<file path="src/rtl/mult4_seq_ctrl.sv">
// Sequencer for an OP_W x OP_W unsigned multiply built on one shared 4x4 multiplier.
// Walks all nibble pairs, shift-accumulates the partial products, then holds the result.
module mult4_seq_ctrl #(
    parameter int OP_W = 8
) (
    input  logic              clk,
    input  logic              rst,
    input  logic              in_valid,
    output logic              in_ready,
    input  logic [OP_W-1:0]   in_a,
    input  logic [OP_W-1:0]   in_b,
    output logic [3:0]        mul_m,
    output logic [3:0]        mul_q,
    input  logic [7:0]        mul_p,
    output logic              out_valid,
    input  logic              out_ready,
    output logic [2*OP_W-1:0] out_prod,
    output logic              busy
);

    localparam int N     = OP_W / 4;
    localparam int STEPS = N * N;
    localparam int KW    = (STEPS > 1) ? $clog2(STEPS) : 1;
    localparam int PW    = 2 * OP_W;

    localparam logic [KW-1:0] N_K  = KW'(N);
    localparam logic [KW-1:0] LAST = KW'(STEPS - 1);

    typedef enum logic [1:0] {
        IDLE,
        CALC,
        DONE
    } state_t;

    state_t          state_q, state_d;
    logic [KW-1:0]   k_q, k_d;
    logic [PW-1:0]   acc_q, acc_d;
    logic [OP_W-1:0] a_q, a_d;
    logic [OP_W-1:0] b_q, b_d;

    logic [KW-1:0]   i_idx;
    logic [KW-1:0]   j_idx;
    logic [KW+1:0]   sh_i;
    logic [KW+1:0]   sh_j;
    logic [KW+2:0]   sh_p;
    logic [PW-1:0]   pp;

    // k walks a-nibbles fastest: i = k mod N, j = k div N
    assign i_idx = k_q % N_K;
    assign j_idx = k_q / N_K;
    assign sh_i  = {i_idx, 2'b00};
    assign sh_j  = {j_idx, 2'b00};
    assign sh_p  = {({1'b0, i_idx} + {1'b0, j_idx}), 2'b00};

    always_ff @(posedge clk) begin
        if (rst) begin
            state_q <= IDLE;
            k_q     <= '0;
            acc_q   <= '0;
            a_q     <= '0;
            b_q     <= '0;
        end else begin
            state_q <= state_d;
            k_q     <= k_d;
            acc_q   <= acc_d;
            a_q     <= a_d;
            b_q     <= b_d;
        end
    end

    always_comb begin
        state_d = state_q;
        k_d     = k_q;
        acc_d   = acc_q;
        a_d     = a_q;
        b_d     = b_q;
        mul_m   = 4'h0;
        mul_q   = 4'h0;
        pp      = '0;
        pp[7:0] = mul_p;
        unique case (state_q)
            IDLE: begin
                if (in_valid) begin
                    a_d     = in_a;
                    b_d     = in_b;
                    acc_d   = '0;
                    k_d     = '0;
                    state_d = CALC;
                end
            end
            CALC: begin
                mul_m = 4'(a_q >> sh_i);
                mul_q = 4'(b_q >> sh_j);
                acc_d = acc_q + (pp << sh_p);
                if (k_q == LAST) begin
                    k_d     = '0;
                    state_d = DONE;
                end else begin
                    k_d = k_q + 1'b1;
                end
            end
            DONE: begin
                if (out_ready) begin
                    state_d = IDLE;
                end
            end
            default: state_d = IDLE;
        endcase
    end

    // Result is gated so an aborted partial sum is never visible
    assign in_ready  = (state_q == IDLE);
    assign out_valid = (state_q == DONE);
    assign busy      = (state_q != IDLE);
    assign out_prod  = (state_q == DONE) ? acc_q : '0;

endmodule

</file>
<file path="config.mk">
export PLATFORM = ihp-sg13g2
export DESIGN_NAME = mult4_seq_ctrl
export DESIGN_NICKNAME = d
export VERILOG_FILES = /design/src/rtl/mult4_seq_ctrl.sv
export SDC_FILE = /design/constraint.sdc
export NUM_CORES = 1
export LEC_CHECK = 0
export BUFFER_PORTS_ARGS = -buffer_cell sg13g2_buf_1
export CAP_MARGIN = 20
export CORE_ASPECT_RATIO = 0.8
export CORE_MARGIN = 24
export CORE_UTILIZATION = 45
export CTS_CLUSTER_SIZE = 4
export DETAILED_ROUTE_END_ITERATION = 8
export GPL_TIMING_DRIVEN = 0
export PLACE_DENSITY = 0.66
export SYNTH_ARGS = -nofsm -noshare
export SYNTH_HDL_FRONTEND = slang
export SYNTH_SLANG_ARGS = --single-unit
</file>
<file path="constraint.sdc">
create_clock -name clk -period 3.1 [get_ports clk]
set_input_delay 0.155 -clock clk [delete_from_list [all_inputs] [get_ports clk]]
set_output_delay 0.155 -clock clk [all_outputs]
set_load 0.005 [all_outputs]
</file>
==> results of run 1 <==
-- registers in the layout (all words and copies together) (netlist names) --
register	count
acc_q	16
a_q	8
b_q	8
k_q	2
state_q	2
-- timing repair --
item / in CTS / in global routing
endpoints found under the hold margin: 0 / 0
gates resized for setup: 0 / 0
pin swaps: 1 / 6
setup buffers: 1 / 10
endpoints found under the setup margin: 2 / 2
-- power breakdown --
group	switching [µW]	internal, µW	total, µW
Sequential	11.5	653	664
Clock	116	110	227
Combinational	95.4	61.5	157
-- cell type report --
| cell class | count | area (µm²) |
|---|---|---|
| Fill cell | 644 | 4627 |
| Multi-Input combinational cell | 325 | 3008 |
| Sequential cell | 36 | 1764 |
| Timing Repair Buffer | 85 | 627.8 |
| Tie cell | 36 | 261.3 |
| Buffer | 26 | 244.9 |
| Clock buffer | 9 | 130.6 |
| Inverter | 13 | 70.76 |
| Clock inverter | 4 | 21.77 |
-- per-stage QoR --
stage	utilization	cell area (µm²)	power, µW	cells	worst slack (ps)
after CTS	0.5621	6046	1053	524	72.46
after detailed placement	0.5472	5886	821.9	510	16.06
after floorplan	-	5349	771.3	436	697.3
after global placement	0.5324	5726	810.9	488	330.8
after global routing	0.5698	6129	1104	534	9.831
final	0.5698	6129	1048	534	179.9
-- logic make-up after synthesis --
logic type,after synthesis
and+or+nand+nor,207
AOI/OAI and AO/OA,103
buffers and inverters,39
DFF,36
xor gates and xnor gates,11
muxes,4
other,1
-- worst reg2reg max path, stage by stage, from the launching register on --
cell and delay (ps):
dfrbpq_1 230, buf_16 100, buf_1 160, xor2_1 220
buf_1 130, a22oi_1 110, xnor2_1 130, and3_1 110
a221oi_1 240, a21o_2 210, nand3_1 90, buf_4 110
a22oi_1 130, nor2_1 130, a221oi_1 150, buf_2 120
nor2_1 40, a21o_1 130, or2_1 110, a221oi_1 120
-- cells in the mapped netlist (all sizes together) --
| master | n |
|---|---|
| xnor2 | 6 |
| nor2b | 9 |
| nand2b | 16 |
| a21oi | 41 |
| a21o | 7 |
| nor2 | 46 |
| or2 | 7 |
| buf | 26 |
| nor3 | 7 |
| dfrbpq | 36 |
| nand2 | 65 |
| o21ai | 21 |
| and3 | 3 |
| nand4 | 5 |
| xor2 | 5 |
| inv | 13 |
| mux2 | 4 |
| and2 | 29 |
| nor4 | 1 |
| a221oi | 8 |
| nand3 | 12 |
| a22oi | 26 |
| or3 | 2 |
| nand3b | 5 |
| tiehi | 1 |
-- metal layers --
metal | vias up | wire (µm) | GRT usage
Metal5 | - | 61 | 0
Metal4 | 4 | 536 | 0
Metal3 | 93 | 5627 | 0.1200
Metal2 | 1362 | 6075 | 0.1705
Metal1 | 1626 | - | -
-- path summary, 6_finish.rpt --
kind                            start                      to  slack [ps]  cells past startpoint
setup / recovery  k_q[0]$_SDFFE_PP0P_  acc_q[14]$_SDFFE_PP0P_         180                     19
hold / removal                in_a[2]     a_q[2]$_SDFFE_PP0P_          90                      3
setup reg to reg  k_q[0]$_SDFFE_PP0P_  acc_q[14]$_SDFFE_PP0P_         180                     19
hold reg to reg   b_q[7]$_SDFFE_PP0P_     b_q[7]$_SDFFE_PP0P_         300                      2
==> flow_summary.toml, run 1 <==
[finish]
final_cell_mix = "105 x buf_1, 65 x nand2_1, 46 x nor2_1, 41 x a21oi_1"
mostFrequentLayoutCell = "buf_1"
drive_above_1_share = 0.02996
diodes = 0
area_growth_pct = 20.30
nets = 560

[sta]
worst_pin_slew_ps = 403.1
setup_viol = 0
fin_crit_ps = 2920
relSlewSlack = 0.8392
rsz0062_at_grt = "false"
fin_tns_setup_ps = 0
drv_fanout = 0
max_freq_mhz = 342.5
hold_slack_ps = 88.09
period_share = 0.9420
slew_viol_final = 0
report.final.hold_viol_count = 0
fin_skew_ps = 10.78

[critical_path]
crit_top_cell = "a221oi_1"
crit_path_max_incr_delay_ps = 240
setup.worst_path.class = "reg2reg"
arrival_ps = 3000
crit_path_max_fanout = 8
path_buf_inv = 5
worstSetupEndpointType = "register"
critPathSlowestCell = "a221oi_1"
cp_top_family = "compound AO/OA/AOI/OAI gates"
worstPathRequired_ps = 3180
startpoint_type = "register"
crit_chain = "buf_16 > buf_1 > xor2_1 > buf_1 > a22oi_1 > xnor2_1 > and3_1 > a221oi_1 > a21o_2 > nand3_1 > buf_4 > a22oi_1 > nor2_1 > a221oi_1 > buf_2 > nor2_1 > a21o_1 > or2_1 > a221oi_1"

[synthesis]
ys_types = 29
synth_seq_cells = 36
synth_top_cell_area_share = 0.3462
ys_warn_count = 1
synth_area_leaders = "dfrbpq_1 35%, nand2_1 9.3%, a21oi_1 7.3%"
seq_area_frac_synth = 0.3462
yosysTopAreaCell = "dfrbpq_1"
synth_compound_area_frac = 0.2064
synth_simple_gate_area_frac = 0.3384
syn_inst = 401
synthXorXnorAreaFrac = 0.03135
muxShareOfSynthArea = 0.01425
avgSynthCellArea_um2 = 12.71
synth_area_mm2 = 0.005095
synth_comb_area_leader = "simple AND/OR/NAND/NOR gates"

[pwr]
vdd_ir_drop_max_mv = 3.435
leakagePower_uw = 0.3088
powerDensity_mw_per_mm2 = 171.0

[place]
gp_congestion = 0.4923
dpl.hpwl_mm = 9.877
port_buffers = 52

[route]
ant_nets = 0
wl_per_cell_um = 23.04
dr_total_vias = 3085
dr.pass1.iters = 4
wirelength_mm = 12.30
drc = 0
vias_per_cell = 5.777
drt_iter0_drc = 219

[floorplanning]
tap_cells = 0
die_area_mm2 = 0.02390
die_h_um = 143.2
die_w_um = 167.0
num_rows = 24
start_util = 0.4737
core_mm2 = 0.01076
ioPinCount = 55

[grt]
grt_usage = 0.07101
grt_start_max_net_pins = 9
grt_pass1_wl_mm = 19.36
grt_pass1_vias = 3022
overflow = 0
antenna_found_initial = 0

[status]
status = "finished clean"

[cts]
cts_buffer_depth = 2
clock_latency_ps = 230
cts_tree = "done"
ctsRootBufferMaster = "buf_4"
cts_buffers = 9
h-tree-depth = 3
clk_pin_slew_ps = 50
hold_buffers = 0
clock_sinks = 36

[run]
max_cap_violations = 0

[hold_path]
hold_path_class = "in2reg"
(Power assumes the default switching activity.)
==> run 2: changes to the inputs <==
--- a/config.mk
+++ b/config.mk
@@ -13,7 +13,7 @@
 export CTS_CLUSTER_SIZE = 4
 export DETAILED_ROUTE_END_ITERATION = 8
 export GPL_TIMING_DRIVEN = 0
-export PLACE_DENSITY = 0.66
+export PLACE_DENSITY = 0.69
 export SYNTH_ARGS = -nofsm -noshare
 export SYNTH_HDL_FRONTEND = slang
 export SYNTH_SLANG_ARGS = --single-unit
==> constraint.sdc (replaced) <==
create_clock -name clk -period 2.55 [get_ports clk]
set_input_delay 0.1275 -clock clk [delete_from_list [all_inputs] [get_ports clk]]
set_output_delay 0.1275 -clock clk [all_outputs]
set_load 0.005 [all_outputs]
==> run 2 against run 1 <==
Effect of this change:
- sequential share of layout area fell by 2.6 points
- the run now ends with setup timing unresolved
- sequential cell count unchanged
- worst hold slack worse by 23 ps
- via count rose by 13%
==> flow_summary.toml, run 2 (synthesis gave the netlist of run 1 again) <==
[route]
route.metal3.wl_mm = 5.775
metal4_length_mm = 1.312
vias_per_cell = 5.818
wirelength_mm = 14.00
wl_per_cell_um = 23.37
drc = 0
highest_layer = "Metal5"
dr_total_vias = 3485
drt_iter0_drc = 351
wl_metal2_mm = 6.845
dr.pass1.iters = 5
ant_nets = 0

[grt]
antenna_found_initial = 0
grt_pass1_vias = 3246
grt_pass1_wl_mm = 20.88
overflow = 0
grt_start_max_net_pins = 9
grt_usage = 0.07649

[sta]
fin_skew_ps = 11.97
max_freq_mhz = 366.8
worst_pin_slew_ps = 437.9
fin_tns_setup_ps = -675.5
relSlewSlack = 0.8254
setup_viol = 6
hold_slack_ps = 65.09
report.final.hold_viol_count = 0
rsz0062_at_grt = "true"
fin_crit_ps = 2726
drv_fanout = 0
period_share = 1.069
slew_viol_final = 0
fin_ws_ps = -176.2

[finish]
post-route-cell-area_mm2 = 0.006746
drive_above_1_share = 0.06511
diodes = 0
largest_reg_flops = 16
regMostFlops = "acc_q"
mostFrequentLayoutCell = "buf_1"
final_cell_mix = "159 x buf_1, 62 x nand2_1, 43 x nor2_1, 38 x a21oi_1, 36 x tiehi"
nets = 625
area_growth_pct = 32.41
top_regs = "acc_q: 16 flops, a_q: 8 flops, b_q: 8 flops"

[cts]
clock_latency_ps = 230
hold_buffers = 0
cts_buffers = 9
ctsRootBufferMaster = "buf_4"
clock_sinks = 36
h-tree-depth = 3
cts_tree = "done"
cts_buffer_depth = 2
clk_pin_slew_ps = 50

[critical_path]
rr_worst_depth = 30
startpoint_type = "register"
crit_top_cell = "buf_1"
rrSetupSlack_ps = -180
setup.worst_path.class = "reg2reg"
arrival_ps = 2840
startpoint = "k_q[0]$_SDFFE_PP0P_"
worstPathRequired_ps = 2660
r2r-start = "k_q[0]$_SDFFE_PP0P_"
worstSetupEndpointType = "register"
crit_path_max_incr_delay_ps = 210
crit_path_max_fanout = 4
r2r_end = "acc_q[7]$_SDFFE_PP0P_"
critPathSlowestCell = "dfrbpq_2"

[pwr]
vdd_ir_drop_max_mv = 3.316
power_uw = 1333
p_comb_frac = 0.184
clockPowerShare = 0.210
internal_power_uw = 1035
switching_power_uw = 298.6
powerDensity_mw_per_mm2 = 197.7
seqPwrFrac = 0.607
p_sw_frac = 0.2239
leakagePower_uw = 0.2793

[status]
status = "finished, violations left"
violations = "setup timing"

[floorplanning]
die_area_mm2 = 0.02390
num_rows = 24
die_w_um = 167.0
start_util = 0.4737
tap_cells = 0
ioPinCount = 55
core_mm2 = 0.01076
die_h_um = 143.2

[place]
dp_slack_ps = -482.7
port_buffers = 52
dpl.hpwl_mm = 9.832
dpl_cell_area_mm2 = 0.005886
gp_congestion = 0.4963

[hold_path]
hold_start = "in_a[2]"
hold_path_depth = 3
min_to = "a_q[2]$_SDFFE_PP0P_"
hold_path_class = "in2reg"

[run]
max_cap_violations = 0
==> run 2: per-layer routing <==
metal,GRT usage,vias to the layer above
Metal1,-,1755
Metal2,0.1940,1528
Metal3,0.1159,197
Metal4,0.007565,5
Metal5,0,-
==> run 2: power groups by stage <==
stage                     registers [µW]  clock network [µW]  logic [µW]
after global placement               816                   0         169
after CTS                            808                 286         211
after detailed placement             817                   0         181
final                                809                 280         245
after global routing                 810                 315         269
after floorplan                      813                   0         125
==> run 2: cell type report <==
| type | instances | area [µm²] |
|---|---|---|
| repair buffers | 150 | 1192 |
| clock inverters | 4 | 21.77 |
| plain buffers | 26 | 244.9 |
| tie cells | 36 | 261.3 |
| inverters | 13 | 70.76 |
| fillers | 603 | 4010 |
| multi-input cells | 325 | 3057 |
| clock buffers | 9 | 130.6 |
| flip-flops and latches | 36 | 1767 |
==> run 2: worst max-delay path by stage <==
| stage | endpoint | slack [ps] | cells after the start |
|---|---|---|---|
| after CTS | acc_q[15]$_SDFFE_PP0P_ | 0.2 | 19 |
| after global routing | acc_q[14]$_SDFFE_PP0P_ | -370 | 20 |
| final | acc_q[7]$_SDFFE_PP0P_ | -180 | 30 |
| after detailed placement | acc_q[15]$_SDFFE_PP0P_ | -480 | 16 |
| after global placement | acc_q[15]$_SDFFE_PP0P_ | -210 | 15 |
| after floorplan | acc_q[15]$_SDFFE_PP0P_ | 150 | 15 |
==> run 2: what timing repair did <==
| item | 4_1_cts | 5_1_grt |
|---|---|---|
| endpoints found under the setup margin | 5 | 7 |
| pin swaps | 22 | 26 |
| resized for setup | 10 | 18 |
| cloned | 0 | 0 |
| setup buffers | 52 | 35 |
==> run 2: worst max-delay path, delay by kind of cell, from the launching register on <==
kind                      cells  cell delay (ps)
DFF                           1              210
AOI/OAI and AO/OA             4              430
buffers and inverters        22             1620
and+or+nand+nor               2               70
xor gates and xnor gates      2              280
==> run 2: metrics by stage <==
step / utilization / instances
floorplan: - / 436
global placement: 0.5324 / 488
detailed placement: 0.5472 / 510
CTS: 0.6004 / 573
global route: 0.6272 / 599
finish: 0.6272 / 599
==> run 3: changes to the inputs <==
--- a/config.mk
+++ b/config.mk
@@ -13,7 +13,7 @@
 export CTS_CLUSTER_SIZE = 4
 export DETAILED_ROUTE_END_ITERATION = 8
 export GPL_TIMING_DRIVEN = 0
-export PLACE_DENSITY = 0.69
+export PLACE_DENSITY = 0.66
 export SYNTH_ARGS = -nofsm -noshare
 export SYNTH_HDL_FRONTEND = slang
 export SYNTH_SLANG_ARGS = --single-unit
==> constraint.sdc (replaced) <==
create_clock -name clk -period 3.4 [get_ports clk]
set_input_delay 0.17 -clock clk [delete_from_list [all_inputs] [get_ports clk]]
set_output_delay 0.17 -clock clk [all_outputs]
set_load 0.005 [all_outputs]
==> run 3 against run 2 <==
Effect of this change:
- the run now ends clean
- largest cell class unchanged
- maximum frequency fell by 12%
- sequential cell count unchanged
- via count decreased by 13%
- register-to-register slack gained 460 ps
- die area stayed put
- cell count is 12% lower
- global-route usage fell by 0.55 points
- power fell by 29%
==> flow_summary.toml, run 3 (synthesis gave the netlist of run 1 again) <==
[grt]
grt_pass1_vias = 3013
grt_usage = 0.07097
grt_pass1_wl_mm = 19.33
overflow = 0
antenna_found_initial = 0
grt_start_max_net_pins = 9

[sta]
report.final.hold_viol_count = 0
worst_pin_slew_ps = 418.4
slew_viol_final = 0
drv_fanout = 0
setup_viol = 0
max_freq_mhz = 321.0
period_share = 0.9163
rsz0062_at_grt = "false"
fin_skew_ps = 10.18
fin_tns_setup_ps = 0
relSlewSlack = 0.8331
fin_crit_ps = 3115

[cts]
h-tree-depth = 3
post_cts_resized = 0
hold_buffers = 0
clock_sinks = 36
cts_buffers = 9
clk_pin_slew_ps = 50
ctsRootBufferMaster = "buf_4"
cts_buffer_depth = 2
clock_latency_ps = 230
cts_tree = "done"

[finish]
drive_above_1_share = 0.02662
area_growth_pct = 18.98
top_regs = "acc_q: 16 flops, a_q: 8 flops, b_q: 8 flops"
regMostFlops = "acc_q"
nets = 552
diodes = 0
num-fill-cells = 651
largest_reg_flops = 16
final_cell_mix = "99 x buf_1, 65 x nand2_1, 46 x nor2_1, 41 x a21oi_1"
mostFrequentLayoutCell = "buf_1"
instances_no_fill = 526

[floorplanning]
tap_cells = 0
ioPinCount = 55
die_w_um = 167.0
die_area_mm2 = 0.02390
die_h_um = 143.2
num_rows = 24
start_util = 0.4737
core_mm2 = 0.01076

[route]
vias_per_cell = 5.736
drt_iter0_drc = 164
route.metal3.wl_mm = 5.549
wl_per_cell_um = 23.07
metal4_length_um = 404
wl_metal2_mm = 6.101
dr_total_vias = 3017
drc = 0
dr.pass1.iters = 4
wirelength_mm = 12.13
ant_nets = 0

[critical_path]
crit_path_max_incr_delay_ps = 300
startpoint_type = "register"
path_buf_inv = 2
critPathSlowestCell = "a221oi_1"
arrival_ps = 3220
setup.worst_path.class = "reg2reg"
cp_top_family = "compound AO/OA/AOI/OAI gates"
crit_path_max_fanout = 8
worstPathRequired_ps = 3500
crit_chain = "buf_16 > buf_1 > xor2_1 > a22oi_1 > a22oi_1 > and3_1 > a221oi_1 > a21o_2 > nand3_1 > nand3_1 > nand3_1 > a221oi_1 > a221oi_1 > mux2_1 > a21oi_1 > nand3b_1"
worstSetupEndpointType = "register"

[pwr]
p_comb_frac = 0.147
switching_power_uw = 202.8
p_sw_frac = 0.2128
leakagePower_uw = 0.3107
internal_power_uw = 750.2
vdd_ir_drop_max_mv = 3.132
powerDensity_mw_per_mm2 = 157.3
clockPowerShare = 0.218
seqPwrFrac = 0.635

[place]
dpl.hpwl_mm = 9.877
port_buffers = 52
gp_congestion = 0.4923
place_inst = 510

[status]
status = "finished clean"

[hold_path]
hold_path_class = "in2reg"

[run]
max_cap_violations = 0
==> run 3: cell count changes in the layout (fill, tap and decap cells not counted), sizes merged <==
cell,delta
buf,-73
==> run 3: path summary, 6_finish.rpt <==
check	slack (ps)	startpoint	cells after the start	to
setup / recovery	280	k_q[0]$_SDFFE_PP0P_	16	acc_q[15]$_SDFFE_PP0P_
hold / removal	100	in_a[2]	3	a_q[2]$_SDFFE_PP0P_
setup reg to reg	280	k_q[0]$_SDFFE_PP0P_	16	acc_q[15]$_SDFFE_PP0P_
hold reg to reg	300	b_q[7]$_SDFFE_PP0P_	2	b_q[7]$_SDFFE_PP0P_
==> run 3: layer usage <==
layer / global-route usage / share of wire / vias up
Metal1: - / - / 1610
Metal3: 0.1198 / 0.46 / 73
Metal5: 0 / 0.0065 / -
Metal4: 0 / 0.033 / 7
Metal2: 0.1705 / 0.50 / 1327
==> run 3: power by group through the flow <==
stage / clock network (µW) / registers [µW] / logic [µW]
after floorplan: 0 / 610 / 93.6
after global placement: 0 / 612 / 127
after detailed placement: 0 / 613 / 137
after CTS: 217 / 606 / 137
after global routing: 238 / 607 / 159
final: 208 / 606 / 140
==> run 3: cell type report <==
type | instances | area (µm²) | share of cell area
Timing Repair Buffer | 77 | 560.7 | 0.09249
Clock buffer | 9 | 130.6 | 0.02155
Inverter | 13 | 70.76 | 0.01167
Clock inverter | 4 | 21.77 | 0.003592
Buffer | 26 | 244.9 | 0.04041
Tie cell | 36 | 261.3 | 0.04310
Multi-Input combinational cell | 325 | 3008 | 0.4963
Sequential cell | 36 | 1764 | 0.2909
==> run 3: worst reg2reg max path, stage delays in order (launching register included) <==
cell      delay (ps)
dfrbpq_1         230
buf_16           100
buf_1            160
xor2_1           200
a22oi_1          250
a22oi_1          180
and3_1           120
a221oi_1         240
a21o_2           200
nand3_1          190
nand3_1          130
nand3_1          200
a221oi_1         300
a221oi_1         150
mux2_1           160
a21oi_1           90
nand3b_1          80
==> run 3: repair_timing <==
action	in CTS	in global routing
endpoints found under the hold margin	0	0
endpoints found under the setup margin	0	2
setup buffers	0	3
==> run 3: metrics by stage <==
stage,hold WS [ps],area (µm²),power (µW),util,worst slack [ps]
2_1_floorplan,275.8,5349,703.3,-,997.3
3_3_place_gp,286.7,5726,739.3,0.5324,630.8
3_5_place_dp,291.6,5886,749.4,0.5472,316.1
4_1_cts,92.93,6038,959.5,0.5614,279.1
5_1_grt,86.74,6062,1003,0.5636,72.71
6_report,102.5,6062,953.3,0.5636,284.5
